Note: the PDK is modified. The flow below ran on ASAP7 with modified .lib files, in which the cells' delays, pin capacitances and power were randomly rescaled. The results are therefore not those of the original ASAP7. The other PDK files (.lef, .gds, wire RC) are unchanged.

## src/rtl/instruction_fetch_unit.sv

```systemverilog
// -----------------------------------------------------------------------------
// instruction_fetch_unit
//
// Owns the architectural PC. Fetches one instruction word over a req/ack
// instruction-memory port, presents it with its PC to the decode/control
// stage, then computes the next PC from the controller's selection once
// the datapath signals that the current instruction is done.
//
// Ports:
//   i_clock       rising-edge clock
//   i_reset       synchronous active-high reset
//   o_imemAddr    instruction memory address (held stable while requesting)
//   o_imemReq     instruction memory request
//   i_imemAck     memory ack; i_imemData valid in the same cycle
//   i_imemData    instruction word from memory
//   i_pcNextSel   00/11 = PC+4, 01 = PC+offset, 10 = (rs1+offset) & ~1
//   i_offset      sign-extended branch/jump immediate
//   i_rs1Data     rs1 value for indirect jumps
//   i_advance     datapath finished the current instruction
//   o_inst        current instruction word
//   o_instPC      PC of o_inst
//   o_instValid   o_inst / o_instPC valid
//   o_misaligned  sticky: computed next PC was not 4-byte aligned
//   o_timeout     sticky: ack not received within MAX_WAIT cycles
// -----------------------------------------------------------------------------
module instruction_fetch_unit #(
  parameter int unsigned         PC_WIDTH = 32,
  parameter logic [PC_WIDTH-1:0] RESET_PC = '0,
  parameter int unsigned         MAX_WAIT = 255
) (
  input  logic                i_clock,
  input  logic                i_reset,
  output logic [PC_WIDTH-1:0] o_imemAddr,
  output logic                o_imemReq,
  input  logic                i_imemAck,
  input  logic [31:0]         i_imemData,
  input  logic [1:0]          i_pcNextSel,
  input  logic [PC_WIDTH-1:0] i_offset,
  input  logic [PC_WIDTH-1:0] i_rs1Data,
  input  logic                i_advance,
  output logic [31:0]         o_inst,
  output logic [PC_WIDTH-1:0] o_instPC,
  output logic                o_instValid,
  output logic                o_misaligned,
  output logic                o_timeout
);

  localparam logic [31:0] NOP = 32'h0000_0013;
  // Counter value seen in the last permitted wait cycle; the edge that ends
  // that cycle is the one where the count would reach MAX_WAIT.
  localparam logic [15:0] WAIT_LAST = 16'(MAX_WAIT - 1);

  typedef enum logic [1:0] {
    S_RESET,
    S_FETCH,
    S_HOLD,
    S_FAULT
  } state_t;

  state_t              state;
  logic [PC_WIDTH-1:0] pc;
  logic [15:0]         wait_cnt;
  logic [PC_WIDTH-1:0] next_pc;

  // Next-PC selection; all sums wrap modulo 2^PC_WIDTH.
  always_comb begin
    next_pc = pc + PC_WIDTH'(4);
    case (i_pcNextSel)
      2'b01:   next_pc = pc + i_offset;
      2'b10:   next_pc = (i_rs1Data + i_offset) & {{(PC_WIDTH-1){1'b1}}, 1'b0};
      default: next_pc = pc + PC_WIDTH'(4);
    endcase
  end

  always_ff @(posedge i_clock) begin
    if (i_reset) begin
      state        <= S_RESET;
      pc           <= RESET_PC;
      wait_cnt     <= '0;
      o_imemReq    <= 1'b0;
      o_imemAddr   <= RESET_PC;
      o_inst       <= NOP;
      o_instPC     <= RESET_PC;
      o_instValid  <= 1'b0;
      o_misaligned <= 1'b0;
      o_timeout    <= 1'b0;
    end else begin
      case (state)
        S_RESET: begin
          state      <= S_FETCH;
          o_imemReq  <= 1'b1;
          o_imemAddr <= pc;
          wait_cnt   <= '0;
        end

        S_FETCH: begin
          if (i_imemAck) begin
            o_inst      <= i_imemData;
            o_instPC    <= pc;
            o_instValid <= 1'b1;
            o_imemReq   <= 1'b0;
            wait_cnt    <= '0;
            state       <= S_HOLD;
          end else if (wait_cnt == WAIT_LAST) begin
            o_timeout <= 1'b1;
            o_imemReq <= 1'b0;
            state     <= S_FAULT;
          end else begin
            wait_cnt <= wait_cnt + 16'd1;
          end
        end

        S_HOLD: begin
          if (i_advance) begin
            o_instValid <= 1'b0;
            if (next_pc[1:0] != 2'b00) begin
              o_misaligned <= 1'b1;
              state        <= S_FAULT;
            end else begin
              pc         <= next_pc;
              o_imemReq  <= 1'b1;
              o_imemAddr <= next_pc;
              wait_cnt   <= '0;
              state      <= S_FETCH;
            end
          end
        end

        default: begin
          // Terminal fault: everything holds until reset.
          o_imemReq   <= 1'b0;
          o_instValid <= 1'b0;
        end
      endcase
    end
  end

endmodule

```

## config.mk

```make
export PLATFORM = asap7
export DESIGN_NAME = instruction_fetch_unit
export DESIGN_NICKNAME = d
export VERILOG_FILES = /design/src/rtl/instruction_fetch_unit.sv
export SDC_FILE = /design/constraint.sdc
export NUM_CORES = 1
export LEC_CHECK = 0
export ABC_AREA = 1
export BUFFER_PORTS_ARGS = -buffer_cell BUFx2_ASAP7_75t_R
export CORE_ASPECT_RATIO = 0.75
export CORE_MARGIN = 2
export CORE_UTILIZATION = 64
export CORNER = TC
export DETAILED_ROUTE_END_ITERATION = 10
export PLACE_DENSITY = 0.95
export SYNTH_ARGS = -nofsm -noshare
export SYNTH_HDL_FRONTEND = slang
export SYNTH_SLANG_ARGS = --single-unit
export TC_NLDM_LIB_FILES = /design/modified/asap7sc7p5t_AO_RVT_TT_nldm_211120.lib /design/modified/asap7sc7p5t_INVBUF_RVT_TT_nldm_220122.lib /design/modified/asap7sc7p5t_OA_RVT_TT_nldm_211120.lib /design/modified/asap7sc7p5t_SIMPLE_RVT_TT_nldm_211120.lib /design/modified/asap7sc7p5t_SEQ_RVT_TT_nldm_220123.lib
```

## constraint.sdc

```tcl
# times in ps, capacitances in fF
create_clock -name i_clock -period 1040 [get_ports i_clock]
set_input_delay 52 -clock i_clock [delete_from_list [all_inputs] [get_ports i_clock]]
set_output_delay 52 -clock i_clock [all_outputs]
set_load 10 [all_outputs]
```

## asap7_excerpts/config.mk

```make
# Excerpt of asap7/config.mk
# The design's config.mk overrides what is set with ?=.
export DONT_USE_CELLS          = *x1p*_ASAP7* *xp*_ASAP7*
export DONT_USE_CELLS          += SDF* ICG*
export MIN_ROUTING_LAYER       ?= M2
export MIN_CLK_ROUTING_LAYER   ?= M4
export MAX_ROUTING_LAYER       ?= M7
```

## asap7_excerpts/tech.lef

```lef
# Excerpt of asap7/lef/asap7_tech_1x_201209.lef
LAYER M2
  TYPE ROUTING ;
  DIRECTION HORIZONTAL ;
  WIDTH 0.018 ;
  PITCH 0.045 0.036 ;
END M2
LAYER M3
  TYPE ROUTING ;
  DIRECTION VERTICAL ;
  PITCH 0.036 ;
  WIDTH 0.018 ;
END M3
LAYER M4
  TYPE ROUTING ;
  DIRECTION HORIZONTAL ;
  PITCH 0.048 ;
  WIDTH 0.024 ;
END M4
LAYER M5
  TYPE ROUTING ;
  DIRECTION VERTICAL ;
  PITCH 0.048 ;
  WIDTH 0.024 ;
END M5
LAYER M6
  TYPE ROUTING ;
  DIRECTION HORIZONTAL ;
  PITCH 0.064 ;
  WIDTH 0.032 ;
END M6
LAYER M7
  TYPE ROUTING ;
  DIRECTION VERTICAL ;
  PITCH 0.064 ;
  WIDTH 0.032 ;
  TYPE ROUTING ;
  DIRECTION VERTICAL ;
END M7
# Excerpt of asap7/lef/asap7sc7p5t_28_R_1x_220121a.lef
SITE asap7sc7p5t
  CLASS CORE ;
  SIZE 0.054 BY 0.270 ;
END asap7sc7p5t
```

## asap7_excerpts/setRC.tcl

```tcl
# Excerpt of asap7/setRC.tcl
# kohm/um and fF/um, for estimates until the routed wires are extracted.
set_layer_rc -layer M2 -resistance 4.62311E-02 -capacitance 1.84542E-01
set_layer_rc -layer M3 -resistance 3.63251E-02 -capacitance 1.53955E-01
set_layer_rc -layer M4 -resistance 2.03083E-02 -capacitance 1.89434E-01
set_layer_rc -layer M5 -resistance 1.93005E-02 -capacitance 1.71593E-01
set_layer_rc -layer M6 -resistance 1.18619E-02 -capacitance 1.76146E-01
set_layer_rc -layer M7 -resistance 1.25311E-02 -capacitance 1.47030E-01
set_wire_rc -signal -resistance 3.23151E-02 -capacitance 1.73323E-01
set_wire_rc -clock -resistance 5.13971E-02 -capacitance 1.44549E-01
```

## asap7_excerpts/modified/cells.lib

```liberty
/* Modified .lib (not the original ASAP7 values) */
/* Excerpt of the modified library that the flow read. Cells: for some kinds of gate, the type with
   the most total area after synthesis of the first run. It also covers part of the worst setup path
   after synthesis of the first run. Delay tables are given for some arcs of that path, cut to the
   rows and columns near its slews and loads. Of an arc's conditions, only those that set its delay
   on the path are kept. Further tables are examples, with their first few index points only. All
   files have the units and conditions of the first. Everything else is left out. */
/* /design/modified/asap7sc7p5t_AO_RVT_TT_nldm_211120.lib (modified) */
library (asap7sc7p5t_AO_RVT_TT_nldm_211120) {
  delay_model : table_lookup;
  capacitive_load_unit (1,ff);
  leakage_power_unit : "1pW";
  time_unit : "1ps";
  voltage_unit : "1V";
  input_threshold_pct_fall : 50;
  input_threshold_pct_rise : 50;
  nom_voltage : 0.7;
  output_threshold_pct_fall : 50;
  output_threshold_pct_rise : 50;
  slew_lower_threshold_pct_fall : 10;
  slew_lower_threshold_pct_rise : 10;
  slew_upper_threshold_pct_fall : 90;
  slew_upper_threshold_pct_rise : 90;
  lu_table_template (delay_template_7x7_x1) {
    variable_1 : input_net_transition;
    variable_2 : total_output_net_capacitance;
  }
  power_lut_template (power_template_7x7_x1) {
    variable_1 : input_transition_time;
    variable_2 : total_output_net_capacitance;
  }
  cell (AO21x1_ASAP7_75t_R) {
    area : 0.08748;
    pin (Y) {
      direction : output;
      function : "(A1 * A2) + (B)";
      timing () {
        related_pin : "B";
        timing_sense : positive_unate;
        timing_type : combinational;
        when : "(!A1 * A2)";
        cell_rise (delay_template_7x7_x1) {
          index_1 ("40, 80");
          index_2 ("1.44, 2.88");
          values ( \
            "38.6684, 47.5593", \
            "47.2323, 56.0655" \
          );
        }
      }
    }
    pin (A1) {
      direction : input;
      capacitance : 0.739513;
      rise_capacitance : 0.739513;
      fall_capacitance : 0.728147;
    }
    pin (A2) {
      direction : input;
      capacitance : 0.758127;
      rise_capacitance : 0.758127;
      fall_capacitance : 0.757581;
    }
    pin (B) {
      direction : input;
      capacitance : 0.75908;
      rise_capacitance : 0.750798;
      fall_capacitance : 0.75908;
    }
  }
  cell (AOI21x1_ASAP7_75t_R) {
    area : 0.11664;
    leakage_power () {
      value : 58.4011;
    }
    pin (Y) {
      direction : output;
      function : "(!A1 * !B) + (!A2 * !B)";
      internal_power () {
        related_pin : "B";
        when : "(!A1 * !A2)";
        rise_power (power_template_7x7_x1) {
          index_1 ("5, 10, 20");
          index_2 ("0.36, 0.72, 1.44");
          values ( \
            "0.225755, 0.229268, 0.233554", \
            "0.220642, 0.225011, 0.228963", \
            "0.220409, 0.220354, 0.221726" \
          );
        }
      }
    }
    pin (A1) {
      direction : input;
      capacitance : 1.47965;
      rise_capacitance : 1.46144;
      fall_capacitance : 1.47965;
    }
    pin (A2) {
      direction : input;
      capacitance : 1.28117;
      rise_capacitance : 1.28117;
      fall_capacitance : 1.28008;
    }
    pin (B) {
      direction : input;
      capacitance : 1.50871;
      rise_capacitance : 1.50871;
      fall_capacitance : 1.50609;
    }
  }
}
/* /design/modified/asap7sc7p5t_INVBUF_RVT_TT_nldm_220122.lib (modified) */
library (asap7sc7p5t_INVBUF_RVT_TT_nldm_211120) {
  lu_table_template (delay_template_7x7_x1) {
    variable_1 : input_net_transition;
    variable_2 : total_output_net_capacitance;
  }
  cell (BUFx2_ASAP7_75t_R) {
    area : 0.0729;
    leakage_power () {
      value : 70.9415;
    }
    pin (Y) {
      direction : output;
      function : "A";
    }
    pin (A) {
      direction : input;
      capacitance : 0.68922;
      rise_capacitance : 0.68922;
      fall_capacitance : 0.689157;
    }
  }
  cell (BUFx3_ASAP7_75t_R) {
    area : 0.08748;
    pin (Y) {
      direction : output;
      function : "A";
      timing () {
        related_pin : "A";
        timing_sense : positive_unate;
        timing_type : combinational;
        cell_fall (delay_template_7x7_x1) {
          index_1 ("10, 20");
          index_2 ("5.76, 11.52, 23.04");
          values ( \
            "25.0533, 31.9261, 45.0044", \
            "28.812, 35.5104, 48.5767" \
          );
        }
      }
    }
    pin (A) {
      direction : input;
      capacitance : 0.812171;
      rise_capacitance : 0.812171;
      fall_capacitance : 0.81214;
    }
  }
  cell (INVx1_ASAP7_75t_R) {
    area : 0.04374;
    leakage_power () {
      value : 18.4172;
    }
    pin (Y) {
      direction : output;
      function : "!A";
      timing () {
        related_pin : "A";
        timing_sense : negative_unate;
        timing_type : combinational;
        cell_fall (delay_template_7x7_x1) {
          index_1 ("10, 20, 40, 80, 160");
          index_2 ("0.72, 1.44, 2.88, 5.76");
          values ( \
            "8.02154, 10.566, 15.4303, 25.1152", \
            "10.5103, 13.9093, 19.1378, 28.8049", \
            "13.7998, 18.5355, 25.5665, 36.451", \
            "18.0518, 24.6666, 34.5245, 49.0282", \
            "23.4192, 32.4885, 46.1401, 66.2774" \
          );
        }
      }
    }
    pin (A) {
      direction : input;
      capacitance : 0.830704;
      rise_capacitance : 0.830704;
      fall_capacitance : 0.830327;
    }
  }
}
/* /design/modified/asap7sc7p5t_OA_RVT_TT_nldm_211120.lib (modified) */
library (asap7sc7p5t_OA_RVT_TT_nldm_211120) {
  lu_table_template (delay_template_7x7_x1) {
    variable_1 : input_net_transition;
    variable_2 : total_output_net_capacitance;
  }
  power_lut_template (power_template_7x7_x1) {
    variable_1 : input_transition_time;
    variable_2 : total_output_net_capacitance;
  }
  cell (OA21x2_ASAP7_75t_R) {
    area : 0.10206;
    leakage_power () {
      value : 90.6892;
    }
    pin (Y) {
      direction : output;
      function : "(A1 * B) + (A2 * B)";
      timing () {
        related_pin : "A1";
        timing_sense : positive_unate;
        timing_type : combinational;
        cell_rise (delay_template_7x7_x1) {
          index_1 ("20, 40, 80");
          index_2 ("2.88, 5.76");
          values ( \
            "46.861, 57.0158", \
            "55.8384, 65.9659", \
            "68.1935, 78.4264" \
          );
        }
      }
      internal_power () {
        related_pin : "B";
        when : "(!A1 * A2)";
        rise_power (power_template_7x7_x1) {
          index_1 ("5, 10, 20");
          index_2 ("1.44, 2.88");
          values ( \
            "0.145887, 0.152937", \
            "0.142777, 0.149614", \
            "0.139262, 0.142428" \
          );
        }
      }
    }
    pin (A1) {
      direction : input;
      capacitance : 0.587965;
      rise_capacitance : 0.579974;
      fall_capacitance : 0.587965;
    }
    pin (A2) {
      direction : input;
      capacitance : 0.619984;
      rise_capacitance : 0.618959;
      fall_capacitance : 0.619984;
    }
    pin (B) {
      direction : input;
      capacitance : 0.607013;
      rise_capacitance : 0.607013;
      fall_capacitance : 0.599018;
    }
  }
}
/* /design/modified/asap7sc7p5t_SIMPLE_RVT_TT_nldm_211120.lib (modified) */
library (asap7sc7p5t_SIMPLE_RVT_TT_nldm_211120) {
  lu_table_template (delay_template_7x7_x1) {
    variable_1 : input_net_transition;
    variable_2 : total_output_net_capacitance;
  }
  cell (AND2x2_ASAP7_75t_R) {
    area : 0.08748;
    leakage_power () {
      value : 94.3652;
    }
    pin (Y) {
      direction : output;
      function : "(A * B)";
    }
    pin (A) {
      direction : input;
      capacitance : 0.45916;
      rise_capacitance : 0.45916;
      fall_capacitance : 0.446598;
    }
    pin (B) {
      direction : input;
      capacitance : 0.500006;
      rise_capacitance : 0.499724;
      fall_capacitance : 0.500006;
    }
  }
  cell (AND3x1_ASAP7_75t_R) {
    area : 0.08748;
    pin (Y) {
      direction : output;
      function : "(A * B * C)";
      timing () {
        related_pin : "B";
        timing_sense : positive_unate;
        timing_type : combinational;
        cell_rise (delay_template_7x7_x1) {
          index_1 ("10, 20, 40");
          index_2 ("0.72, 1.44, 2.88");
          values ( \
            "33.9811, 39.2533, 48.3514", \
            "37.1703, 42.4122, 51.4976", \
            "42.6607, 48.0823, 57.3061" \
          );
        }
      }
    }
    pin (A) {
      direction : input;
      capacitance : 0.560267;
      rise_capacitance : 0.559647;
      fall_capacitance : 0.560267;
    }
    pin (B) {
      direction : input;
      capacitance : 0.525364;
      rise_capacitance : 0.525364;
      fall_capacitance : 0.514046;
    }
    pin (C) {
      direction : input;
      capacitance : 0.524675;
      rise_capacitance : 0.524675;
      fall_capacitance : 0.512313;
    }
  }
  cell (FAx1_ASAP7_75t_R) {
    area : 0.20412;
    pin (CON) {
      direction : output;
      function : "(!A * !B) + (!A * !CI) + (!B * !CI)";
    }
    pin (SN) {
      direction : output;
      function : "(A * B * !CI) + (A * !B * CI) + (!A * B * CI) + (!A * !B * !CI)";
      timing () {
        related_pin : "CON";
        timing_sense : negative_unate;
        timing_type : combinational_fall;
        when : "(A * B * !CI)";
        cell_fall (delay_template_7x7_x1) {
          index_1 ("40, 80, 160");
          index_2 ("0.72, 1.44");
          values ( \
            "27.0642, 34.2984", \
            "35.2555, 45.2115", \
            "45.5987, 59.1405" \
          );
        }
      }
    }
    pin (A) {
      direction : input;
      capacitance : 2.02793;
      rise_capacitance : 2.02385;
      fall_capacitance : 2.02793;
    }
    pin (B) {
      direction : input;
      capacitance : 2.21635;
      rise_capacitance : 2.2154;
      fall_capacitance : 2.21635;
    }
    pin (CI) {
      direction : input;
      capacitance : 1.65885;
      rise_capacitance : 1.65645;
      fall_capacitance : 1.65885;
    }
  }
  cell (MAJx2_ASAP7_75t_R) {
    area : 0.13122;
    leakage_power () {
      value : 78.6564;
    }
    pin (Y) {
      direction : output;
      function : "(A * B) + (A * C) + (B * C)";
    }
    pin (A) {
      direction : input;
      capacitance : 0.663356;
      rise_capacitance : 0.662952;
      fall_capacitance : 0.663356;
    }
    pin (B) {
      direction : input;
      capacitance : 1.25176;
      rise_capacitance : 1.24183;
      fall_capacitance : 1.25176;
    }
    pin (C) {
      direction : input;
      capacitance : 1.0645;
      rise_capacitance : 1.0645;
      fall_capacitance : 1.06358;
    }
  }
  cell (NAND2x1_ASAP7_75t_R) {
    area : 0.08748;
    leakage_power () {
      value : 57.4784;
    }
    pin (Y) {
      direction : output;
      function : "(!A) + (!B)";
      timing () {
        related_pin : "B";
        timing_sense : negative_unate;
        timing_type : combinational;
        cell_fall (delay_template_7x7_x1) {
          index_1 ("20, 40, 80");
          index_2 ("0.72, 1.44, 2.88");
          values ( \
            "15.6302, 20.0565, 27.1509", \
            "19.7427, 25.8558, 35.4457", \
            "24.4511, 32.7235, 45.9312" \
          );
        }
      }
    }
    pin (A) {
      direction : input;
      capacitance : 1.17832;
      rise_capacitance : 1.17832;
      fall_capacitance : 1.13523;
    }
    pin (B) {
      direction : input;
      capacitance : 1.17849;
      rise_capacitance : 1.17672;
      fall_capacitance : 1.17849;
    }
  }
  cell (NOR2x1_ASAP7_75t_R) {
    area : 0.08748;
    leakage_power () {
      value : 41.852;
    }
    pin (Y) {
      direction : output;
      function : "(!A * !B)";
    }
    pin (A) {
      direction : input;
      capacitance : 1.1816;
      rise_capacitance : 1.13722;
      fall_capacitance : 1.1816;
    }
    pin (B) {
      direction : input;
      capacitance : 1.20027;
      rise_capacitance : 1.20027;
      fall_capacitance : 1.19736;
    }
  }
  cell (NOR2x2_ASAP7_75t_R) {
    area : 0.1458;
    pin (Y) {
      direction : output;
      function : "(!A * !B)";
      timing () {
        related_pin : "A";
        timing_sense : negative_unate;
        timing_type : combinational;
        cell_fall (delay_template_7x7_x1) {
          index_1 ("10, 20, 40, 80");
          index_2 ("2.88, 5.76");
          values ( \
            "20.0041, 27.4725", \
            "25.4603, 32.9614", \
            "33.961, 43.3904", \
            "45.3578, 58.4905" \
          );
        }
      }
    }
    pin (A) {
      direction : input;
      capacitance : 2.27833;
      rise_capacitance : 2.19792;
      fall_capacitance : 2.27833;
    }
    pin (B) {
      direction : input;
      capacitance : 2.41998;
      rise_capacitance : 2.41998;
      fall_capacitance : 2.41135;
    }
  }
  cell (OR3x1_ASAP7_75t_R) {
    area : 0.08748;
    leakage_power () {
      value : 71.1263;
    }
    pin (Y) {
      direction : output;
      function : "(A) + (B) + (C)";
      timing () {
        related_pin : "A";
        timing_sense : positive_unate;
        timing_type : combinational;
        cell_rise (delay_template_7x7_x1) {
          index_1 ("5, 10");
          index_2 ("0.72, 1.44");
          values ( \
            "18.2274, 22.42", \
            "20.5231, 24.7078" \
          );
        }
      }
    }
    pin (A) {
      direction : input;
      capacitance : 0.615169;
      rise_capacitance : 0.615169;
      fall_capacitance : 0.612988;
    }
    pin (B) {
      direction : input;
      capacitance : 0.575184;
      rise_capacitance : 0.563413;
      fall_capacitance : 0.575184;
    }
    pin (C) {
      direction : input;
      capacitance : 0.575482;
      rise_capacitance : 0.562612;
      fall_capacitance : 0.575482;
    }
  }
  cell (XNOR2x2_ASAP7_75t_R) {
    area : 0.16038;
    leakage_power () {
      value : 179.768;
    }
    pin (Y) {
      direction : output;
      function : "(A * B) + (!A * !B)";
      timing () {
        related_pin : "A";
        timing_sense : positive_unate;
        timing_type : combinational;
        when : "B";
        cell_rise (delay_template_7x7_x1) {
          index_1 ("5, 10, 20");
          index_2 ("1.44, 2.88, 5.76");
          values ( \
            "33.7396, 39.4337, 49.2121", \
            "35.5185, 41.2118, 50.9922", \
            "38.9823, 44.6567, 54.4008" \
          );
        }
      }
    }
    pin (A) {
      direction : input;
      capacitance : 0.933749;
      rise_capacitance : 0.929657;
      fall_capacitance : 0.933749;
    }
    pin (B) {
      direction : input;
      capacitance : 0.902734;
      rise_capacitance : 0.902734;
      fall_capacitance : 0.802339;
    }
  }
}
/* /design/modified/asap7sc7p5t_SEQ_RVT_TT_nldm_220123.lib (modified) */
library (asap7sc7p5t_SEQ_RVT_TT_nldm_220123) {
  lu_table_template (delay_template_7x7) {
    variable_1 : input_net_transition;
    variable_2 : total_output_net_capacitance;
  }
  power_lut_template (passive_power_template_7x1) {
    variable_1 : input_transition_time;
  }
  cell (DFFHQNx1_ASAP7_75t_R) {
    area : 0.2916;
    leakage_power () {
      value : 78.1106;
    }
    pin (QN) {
      direction : output;
      function : "IQN";
      timing () {
        related_pin : "CLK";
        timing_sense : non_unate;
        timing_type : rising_edge;
        cell_rise (delay_template_7x7) {
          index_1 ("5, 10");
          index_2 ("1.44, 2.88");
          values ( \
            "44.5123, 51.3376", \
            "46.0011, 52.8279" \
          );
        }
      }
    }
    pin (CLK) {
      direction : input;
      capacitance : 0.669378;
      rise_capacitance : 0.668998;
      fall_capacitance : 0.669378;
      internal_power () {
        when : "(!D * !QN)";
        fall_power (passive_power_template_7x1) {
          index_1 ("5, 10");
          values ( \
            "0.52793, 0.524773" \
          );
        }
      }
    }
    pin (D) {
      direction : input;
      capacitance : 0.787939;
      rise_capacitance : 0.787939;
      fall_capacitance : 0.783545;
    }
    ff (IQN,IQNN) {
      clocked_on : "CLK";
      next_state : "!D";
    }
  }
}
```

(results with the modified .lib)
# Use of the excerpt's cells after synthesis of the first run
[synth_cell_usage]
columns = ["cell", "count", "total_area_um2"]
rows = [
  ["DFFHQNx1", 150, 43.740],
  ["OA21x2", 207, 21.126],
  ["AOI21x1", 181, 21.112],
  ["INVx1", 305, 13.341],
  ["NAND2x1", 152, 13.297],
  ["NOR2x1", 136, 11.897],
  ["AO21x1", 97, 8.486],
  ["XNOR2x2", 48, 7.698],
  ["AND2x2", 75, 6.561],
  ["AND3x1", 70, 6.124],
  ["BUFx2", 50, 3.645],
  ["NOR2x2", 15, 2.187],
  ["OR3x1", 25, 2.187],
  ["BUFx3", 13, 1.137],
  ["MAJx2", 6, 0.787],
  ["FAx1", 2, 0.408],
  ["types not in the excerpt (23)", 289, 36.771],
  ["all cells", 1821, 200.504],
]

# Cell delays on the worst setup path before layout of the first run
# No wires, ideal clock.
[synth_launch]
path_type = "flip-flop to flip-flop"
launch_clk_at_ps = 0.0
[synth_path_arcs]
columns = ["cell", "arc", "edge_in_out", "in_slew_ps", "load_cap_fF", "cell_delay_ps"]
rows = [
  ["DFFHQNx1", "CLK->QN", "rise->rise", 0.0, 2.15, 46.4],
  ["INVx1", "A->Y", "rise->fall", 26.6, 2.79, 20.9],
  ["NAND2x1", "B->Y", "fall->rise", 25.0, 2.47, 34.7],
  ["INVx1", "A->Y", "rise->fall", 43.3, 1.66, 20.1],
  ["FAx1", "CI->CON", "fall->rise", 22.2, 2.73, 59.1],
  ["FAx1", "CON->SN", "rise->fall", 100.0, 1.28, 46.3],
  ["OAI22x1", "A2->Y", "fall->rise", 57.7, 0.75, 34.5],
  ["AO21x1", "B->Y", "rise->rise", 45.7, 2.86, 48.7],
  ["NAND2x1", "B->Y", "rise->fall", 44.1, 1.11, 23.7],
  ["AND3x1", "C->Y", "fall->fall", 27.8, 0.81, 32.4],
  ["BUFx3", "A->Y", "fall->fall", 13.2, 7.59, 28.4],
  ["INVx2", "A->Y", "fall->rise", 22.1, 3.34, 17.0],
  ["NOR2x2", "A->Y", "rise->fall", 20.3, 5.25, 31.8],
  ["INVx2", "A->Y", "fall->rise", 47.5, 4.00, 25.6],
  ["OA21x2", "A1->Y", "rise->rise", 29.9, 3.46, 53.3],
  ["BUFx3", "A->Y", "rise->rise", 33.7, 5.46, 31.1],
  ["AND3x1", "B->Y", "rise->rise", 21.3, 0.79, 38.0],
]
[synth_path_end]
arrival_ps = 591.9
required_time_ps = 1021.5
slack_ps = 429.5

(results with the modified .lib)
==> impl_metrics.yaml, run 1 <==
die:
  std_cell_rows: 56
  die_h_um: 19.3
  io-pin-count: 202
  die-area_um2: 472
  start_util_pct: 65.1
  core_um2: 308
  die-width_um: 24.4
timing:
  tightest_slew_ps: 284
  rsz0062_at_grt: "no"
  final_period_minus_worst_setup_slack_ps: 852
  whs_ps: 8.70
  timing.setup.tns_ps: 0
  slew_viol_final: 0
  fin_crit_sh_pct: 81.9
  hold_viol_final: 0
  finalSetupViolCount: 0
  fin_skew_ps: 9.78
  max_freq_mhz: 1170
  slew-limit-headroom_pct: 11.3
clocking:
  cts.path.max_buffers: 2
  cts_tree: "built"
  ctsResizeCount: 0
  cts_hold_buffers: 29
  cts.sinks: 150
  htree_levels: 4
  cts_root_buffer: "BUFx4"
  clkTransAtPathRegs_ps: 22
  numCtsBuffers: 17
  clock_latency_ps: 101
  cts_post_setup_buffers_inserted: 0
cells_and_area:
  layout_common_cells: "INVx1, BUFx2, OA21x2"
  final_area_um2: 219
  regArea_um2: 43.7
  num_antenna_cells: 0
  final_nets: 2107
  final_common_cell: "INVx1"
  area_growth_pct: 9.46
  layout-drive-gt1-share_pct: 35.5
  multi_input_area_um2: 137
  fillers: 1478
global_route:
  grtUsageTotal_pct: 12.5
  grt_max_degree: 97
  overflow: 0
  grt_pass1_wl_mm: 7.69
  grt_pass1_vias: 14800
setup_path:
  critPathKind: "reg -> reg"
  start_kind: "register"
  reg2reg_to: "o_imemAddr[16]"
  crit_path_end_kind: "register"
  required_ps: 1119
  cp_max_fo: 33
  reg2regPathDepth: 12
  rrSetupSlack_ps: 188
  cp.arrival_ps: 931
  r2r-start: "pc[0]"
route:
  post-route-drc-count: 0
  firstDrtPassIters: 4
  wl_per_cell_um: 2.37
  ant_nets: 0
  vias_per_cell: 7.75
  routed_wl_mm: 5.04
  vias: 16500
  drt-initial-drc-count: 321
logic_synthesis:
  avgSynthCellArea_um2: 0.110
  yosys.area.top_type: "DFFHQNx1"
  synth_cell_types: 39
  synthFlopType: "DFFHQNx1"
  synth_top_area_share_pct: 21.8
  synth_area_leaders: "DFFHQNx1, OA21x2, AOI21x1, OAI21x1, INVx1"
  synth_seq_cells: 150
  synth.yosys.seq_area_share_pct: 21.8
  netlist_area_um2: 201
  syn_inst: 1821
  synthArstFlopShare_pct: 0
  synth_nets: 1925
  yosys_warnings: 1
place:
  portBuffers: 201
  placed_area_um2: 213
  globalplace.congestion: 0.640
  dp_hpwl_mm: 4.14
pwr:
  leakagePower_nw: 99.6
  pwr_density_cell_mw_per_mm2: 2650
  ir_drop_v: 0.00147
hold_path:
  whs_path_depth: 3
  hold_end: "o_inst[19]"
  holdCritStartpoint: "i_imemData[19]"
  min_path_type: "in -> reg"
status:
  status: "completed"
run:
  cap_violations: 0
## per-layer routing
layer  global-route usage, %  share of wire [%]  vias to the layer above  wire length, um
M4                      4.23                 14                      203              696
M5                      2.87                4.4                        2              224
M3                      25.5                 48                     1309             2430
M1                         -                  -                     6252                -
M7                         0                  0                        -                0
M2                      27.9                 34                     8712             1690
M6                         0                  0                        2                0
## worst max-delay path, stage by stage, from the launching register on
cell	delay [ps]
DFFHQNx1	54
INVx1	26
NAND2x1	32
INVx1	23
FAx1	105
OAI22x1	39
AO21x1	62
NAND2x1	35
AND3x1	143
AND2x4	119
INVx2	78
AO21x1	67
AOI21x1	27
## per-stage QoR
stage	power [W]	util (%)	worst slack (ps)	instances
floorplan	0.000382	-	430	1821
global placement	0.000415	69.2	185	2067
detailed placement	0.000418	69.2	169	2067
CTS	0.000579	71.3	202	2127
global route	0.000593	71.3	159	2127
finish	0.000581	71.3	188	2127
## synthesized netlist by cell type, drive strengths merged (11+ instances only)
cell type / count
AND2: 78
AND3: 70
AO21: 97
AOI21: 181
BUF: 74
DFFHQN: 150
INV: 313
NAND2: 169
NAND3: 11
NOR2: 151
OA21: 207
OAI21: 143
OR2: 16
OR3: 25
XNOR2: 48
XOR2: 46
## cell type report
class / count / area share (%)
Multi-Input combinational cell: 1284 / 62.3
Sequential cell: 150 / 19.9
Timing Repair Buffer: 237 / 7.92
Inverter: 313 / 6.31
Clock buffer: 17 / 1.53
Tap cell: 112 / 1.49
Clock inverter: 14 / 0.505
## registers in the layout, indices dropped and copies added (netlist names)
name,count
o_imemReq,1
wait_cnt,16
state,2
o_inst,32
o_instValid,1
pc,32
o_imemAddr,32
o_misaligned,1
o_timeout,1
o_instPC,32
## power breakdown
| group | internal [W] | leakage (nW) | total [W] | switching (W) |
|---|---|---|---|---|
| Clock | 0.0000725 | 3.06 | 0.000164 | 0.0000918 |
| Combinational | 0.0000795 | 85.2 | 0.000236 | 0.000156 |
| Sequential | 0.000172 | 11.3 | 0.000181 | 0.00000920 |
| Total | 0.000324 | 99.6 | 0.000581 | 0.000257 |
## logic make-up after synthesis
logic type | count (synthesis) | share of synthesized area, %
XOR/XNOR | 94 | 7.53
AND/OR/NAND/NOR | 533 | 25.0
buffers and inverters | 387 | 9.98
adder cells (fa/ha/maj) | 8 | 0.596
AO/OA/AOI/OAI | 649 | 35.1
flip-flops | 150 | 21.8
## worst max path at each step
stage                   start  cells past startpoint        endpoint  slack (ps)
2_1_floorplan           pc[0]                     15     wait_cnt[2]         430
3_3_place_gp   i_pcNextSel[1]                     13  o_imemAddr[16]         185
3_5_place_dp   i_pcNextSel[1]                     13  o_imemAddr[16]         169
4_1_cts                 pc[0]                     12  o_imemAddr[16]         202
5_1_grt                 pc[0]                     12   o_imemAddr[5]         159
6_report                pc[0]                     12  o_imemAddr[16]         188
Power figures use the tool's default switching activity.
==> inputs of run 2 (changes only) <==
--- a/config.mk
+++ b/config.mk
@@ -9,10 +9,10 @@
 export BUFFER_PORTS_ARGS = -buffer_cell BUFx2_ASAP7_75t_R
 export CORE_ASPECT_RATIO = 0.75
 export CORE_MARGIN = 2
-export CORE_UTILIZATION = 64
+export CORE_UTILIZATION = 60
 export CORNER = TC
 export DETAILED_ROUTE_END_ITERATION = 10
-export PLACE_DENSITY = 0.95
+export PLACE_DENSITY = 0.92
 export SYNTH_ARGS = -nofsm -noshare
 export SYNTH_HDL_FRONTEND = slang
 export SYNTH_SLANG_ARGS = --single-unit
==> constraint.sdc (replaced) <==
# times in ps, capacitances in fF
create_clock -name i_clock -period 852 [get_ports i_clock]
set_input_delay 42.6 -clock i_clock [delete_from_list [all_inputs] [get_ports i_clock]]
set_output_delay 42.6 -clock i_clock [all_outputs]
set_load 10 [all_outputs]
(results with the modified .lib)
==> run 2 against run 1 <==
  * Register-to-register slack got worse by 130 ps
  * Combinational power increased by 22%
  * Final cell count up 1.7%
  * Cell area up 1.3%
  * Via count increased by 0.39%
  * Critical path depth grew 1
  * Clock skew fell by 2.1 ps
  * Sequential power increased by 22%
  * Hold slack lost 4.7 ps
  * Wire length is 0.62% higher
  * Setup slack worse by 130 ps
  * Critical endpoint is now o_imemAddr[4]
  * Largest power group unchanged
==> impl_metrics.yaml, run 2 (synthesis gave the netlist of run 1 again) <==
status:
  status: "completed"
timing:
  final_period_minus_worst_setup_slack_ps: 791
  slew_viol_final: 0
  finalSetupViolCount: 0
  max_freq_mhz: 1260
  rsz0062_at_grt: "no"
  whs_ps: 3.99
  timing.setup.tns_ps: 0
  fin_skew_ps: 7.70
  slew-limit-headroom_pct: 19.1
  hold_viol_final: 0
  fin_crit_sh_pct: 92.9
  tightest_slew_ps: 259
clocking:
  cts_root_buffer: "BUFx4"
  cts.sinks: 150
  cts_tree: "built"
  clkTransAtPathRegs_ps: 20
  numCtsBuffers: 17
  clock_latency_ps: 99
  htree_levels: 4
  cts.path.max_buffers: 2
route:
  ant_nets: 0
  post-route-drc-count: 0
  wl_per_cell_um: 2.34
  vias: 16500
  drt-initial-drc-count: 350
  vias_per_cell: 7.65
  routed_wl_mm: 5.07
  firstDrtPassIters: 5
pwr:
  ir_drop_v: 0.00180
  pwr_density_cell_mw_per_mm2: 3210
  leakagePower_nw: 101
cells_and_area:
  fin_util_pct: 67.6
  final_common_cell: "INVx1"
  final_area_um2: 222
  layout_common_cells: "INVx1, BUFx2, OA21x2"
  num_antenna_cells: 0
  layout-drive-gt1-share_pct: 36.5
  area_growth_pct: 10.9
  final_nets: 2139
  instances_no_fill: 2164
setup_path:
  reg2reg_to: "o_imemAddr[4]"
  crit_end: "o_imemAddr[4]"
  cp_max_fo: 33
  start_kind: "register"
  cp-startpoint: "pc[0]"
  required_ps: 932
  cp.arrival_ps: 871
  r2r-start: "pc[0]"
  rrSetupSlack_ps: 61
  reg2regPathDepth: 13
  critPathKind: "reg -> reg"
  crit_path_end_kind: "register"
place:
  dp_hpwl_mm: 4.20
  globalplace.congestion: 0.661
  placed_area_um2: 213
  portBuffers: 201
  placedCellCount: 2075
global_route:
  use_m2_pct: 26.9
  overflow: 0
  m4_usage_pct: 3.77
  grtUsageTotal_pct: 11.9
  grt_pass1_vias: 15000
  grt_max_degree: 65
  grt_pass1_wl_mm: 7.79
  busiest_layer: "M2"
  grtUsagem3_pct: 24.2
die:
  io-pin-count: 202
  die_h_um: 19.8
  core_um2: 329
  std_cell_rows: 58
  start_util_pct: 61.0
  die-area_um2: 498
  die-width_um: 25.1
hold_path:
  min_path_type: "in -> reg"
run:
  cap_violations: 0
==> run 2: changes by cell type in the layout (fill, tap and decap cells not counted) <==
cell and change:
BUFx2 +30, BUFx3 +4, INVx4 -1, CKINVDCx5p33 +1, BUFx4f +1, INVx3 -2
==> run 2: through the flow <==
stage | power, W | worst slack (ps)
final | 0.000714 | 60.6
after global routing | 0.000732 | 33.8
after CTS | 0.000712 | 69.9
after detailed placement | 0.000511 | 81.5
after global placement | 0.000508 | 108
after floorplan | 0.000467 | 242
==> run 2: timing repair <==
action                                 4_1_cts  5_1_grt
gates resized for setup                      0        0
hold buffers                                42       15
setup buffers                                0        0
endpoints found under the hold margin       29       15
==> run 2: worst max-delay path, cell delays in order (launching register included) <==
cell      delay (ps)
DFFHQNx1          52
INVx1             27
NAND2x1           32
INVx1             24
FAx1             110
OAI22x1           38
AO21x1            61
NAND2x1           35
AND3x1            63
BUFx3             46
AND2x4            91
INVx2             78
AO21x1            69
AOI21x1           28
==> run 2: worst min-delay path by stage <==
stage                               from       endpoint  slack (ps)  depth (start not counted)
after CTS                 i_imemData[11]     o_inst[11]        0.06                          3
after global placement     o_imemAddr[1]  o_imemAddr[1]          59                          1
final                     i_imemData[22]     o_inst[22]           4                          3
after detailed placement   o_imemAddr[0]  o_imemAddr[0]          58                          1
after global routing      i_imemData[22]     o_inst[22]         0.1                          3
after floorplan            o_imemAddr[0]  o_imemAddr[0]          57                          1
==> run 2: routing by layer <==
| layer | wire [um] | vias to the layer above |
|---|---|---|
| M7 | 0 | - |
| M6 | 0 | 0 |
| M5 | 219 | 0 |
| M4 | 678 | 209 |
| M3 | 2420 | 1278 |
| M2 | 1750 | 8739 |
| M1 | - | 6318 |
==> run 2: power breakdown <==
part           switching, W  internal [W]
clock network      0.000111     0.0000920
registers         0.0000112      0.000210
logic              0.000191     0.0000985
==> run 2: area by class of cell <==
class | instances | area [um2]
sequential | 150 | 43.7
multi-input combinational | 1284 | 137
fill | 1678 | 107
timing repair buffer | 269 | 19.8
inverter | 313 | 13.9
clock buffer | 20 | 3.63
clock inverter | 12 | 1.20
tap | 116 | 3.38
==> inputs of run 3 (changes only) <==
==> constraint.sdc (replaced) <==
# times in ps, capacitances in fF
create_clock -name i_clock -period 869 [get_ports i_clock]
set_input_delay 86.9 -clock i_clock [delete_from_list [all_inputs] [get_ports i_clock]]
set_output_delay 86.9 -clock i_clock [all_outputs]
set_load 10 [all_outputs]
(results with the modified .lib)
==> run 3 against run 2 <==
  * Clock-buffer cell count increased by 1
  * Clock skew up 1.2 ps
  * Global-route usage decreased by 0.22 points
  * Register-to-register slack improved by 55 ps
  * Total power is 2.4% lower
  * Wire length is 2.5% lower
  * First-iteration DRC count fell by 19%
  * Sequential share of layout area rose by 0.38 points
  * Fmax up 5.1%
  * Largest cell class unchanged
  * Largest power group unchanged
==> impl_metrics.yaml, run 3 (synthesis gave the netlist of run 1 again) <==
status:
  status: "completed"
clocking:
  cts_root_buffer: "BUFx4"
  cts_tree: "built"
  cts.path.max_buffers: 2
  numCtsBuffers: 17
  htree_levels: 4
  clock_latency_ps: 100
  cts.sinks: 150
  cts_hold_buffers: 0
  ctsResizeCount: 0
  cts_post_setup_buffers_inserted: 0
  clkTransAtPathRegs_ps: 20
place:
  dp_hpwl_mm: 4.13
  placedCellCount: 2076
  placed_area_um2: 213
  place_ws_ps: 108
  globalplace.congestion: 0.646
  portBuffers: 201
hold_path:
  min_path_type: "in -> reg"
cells_and_area:
  layout-drive-gt1-share_pct: 34.7
  final_area_um2: 218
  num_antenna_cells: 0
  layout_common_cells: "INVx1, OA21x2, BUFx2"
  instances_no_fill: 2107
  area_growth_pct: 8.78
  final_common_cell: "INVx1"
  fin_util_pct: 66.3
  final_nets: 2083
timing:
  timing.setup.tns_ps: 0
  hold_viol_final: 0
  finalSetupViolCount: 0
  fin_crit_sh_pct: 86.7
  tightest_slew_ps: 301
  rsz0062_at_grt: "no"
  fin_ws_ps: 116
  final_period_minus_worst_setup_slack_ps: 753
  max_freq_mhz: 1330
  slew_viol_final: 0
  slew-limit-headroom_pct: 6.04
  fin_skew_ps: 8.89
global_route:
  grt_pass1_vias: 14600
  grtUsageTotal_pct: 11.7
  grt_max_degree: 77
  grt_pass1_wl_mm: 7.61
  overflow: 0
die:
  core_um2: 329
  io-pin-count: 202
  die_h_um: 19.8
  die-width_um: 25.1
  std_cell_rows: 58
  die-area_um2: 498
  start_util_pct: 61.0
setup_path:
  required_ps: 949
  cp_max_fo: 33
  crit_path_end_kind: "register"
  start_kind: "register"
  critPathKind: "reg -> reg"
  cp.arrival_ps: 833
route:
  routed_wl_mm: 4.94
  vias_per_cell: 7.74
  wl_m2_mm: 1.73
  wl_m4_um: 657
  vias: 16300
  wl_per_cell_um: 2.35
  drt-initial-drc-count: 284
  ant_nets: 0
  post-route-drc-count: 0
  firstDrtPassIters: 4
  dr_wl_m3_mm: 2.32
run:
  cap_violations: 0
pwr:
  pwr_density_cell_mw_per_mm2: 3190
  leakagePower_nw: 99.1
  ir_drop_v: 0.00201
run 3: cell type report:
class	instances	area [um2]
Multi-Input combinational cell	1284	137
Fill cell	1702	111
Sequential cell	150	43.7
Timing Repair Buffer	213	15.7
Inverter	313	13.9
Clock buffer	21	3.79
Tap cell	116	3.38
Clock inverter	10	0.889
run 3: layer usage:
| metal | part of all wire, % | track usage, % |
|---|---|---|
| M2 | 35 | 26.5 |
| M3 | 47 | 23.4 |
| M4 | 13 | 3.70 |
| M5 | 4.8 | 3.07 |
| M6 | 0 | 0 |
| M7 | 0 | 0 |
run 3: worst paths after layout:
path                            cells after the start             to           start  slack (ps)
worst min-delay path                                2     o_inst[25]  i_imemData[25]          25
worst max-delay path                               12  o_imemAddr[4]           pc[0]         116
worst min register to register                      1  o_imemAddr[1]   o_imemAddr[1]          59
worst max register to register                     12  o_imemAddr[4]           pc[0]         116
run 3: through the flow:
stage / total power (W) / hold slack [ps]
3_5_place_dp: 0.000501 / 58.8
6_report: 0.000696 / 24.8
4_1_cts: 0.000696 / 22.8
3_3_place_gp: 0.000498 / 58.7
2_1_floorplan: 0.000458 / 56.5
5_1_grt: 0.000713 / 21.2
run 3: worst max-delay path, cell delays in order, from the launching register on:
cell and delay [ps]:
DFFHQNx1 53, INVx1 26, NAND2x1 34, INVx1 25, FAx1 109, OAI22x1 36
AO21x1 58, NAND2x1 36, AND3x1 74, AND2x4 98, INVx2 77, AO21x1 67
AOI21x1 27
run 3: power breakdown:
group	switching [W]	internal (W)	leakage, nW
clock network	0.000108	0.0000924	3.24
logic	0.000185	0.0000937	84.5
registers	0.0000110	0.000206	11.3
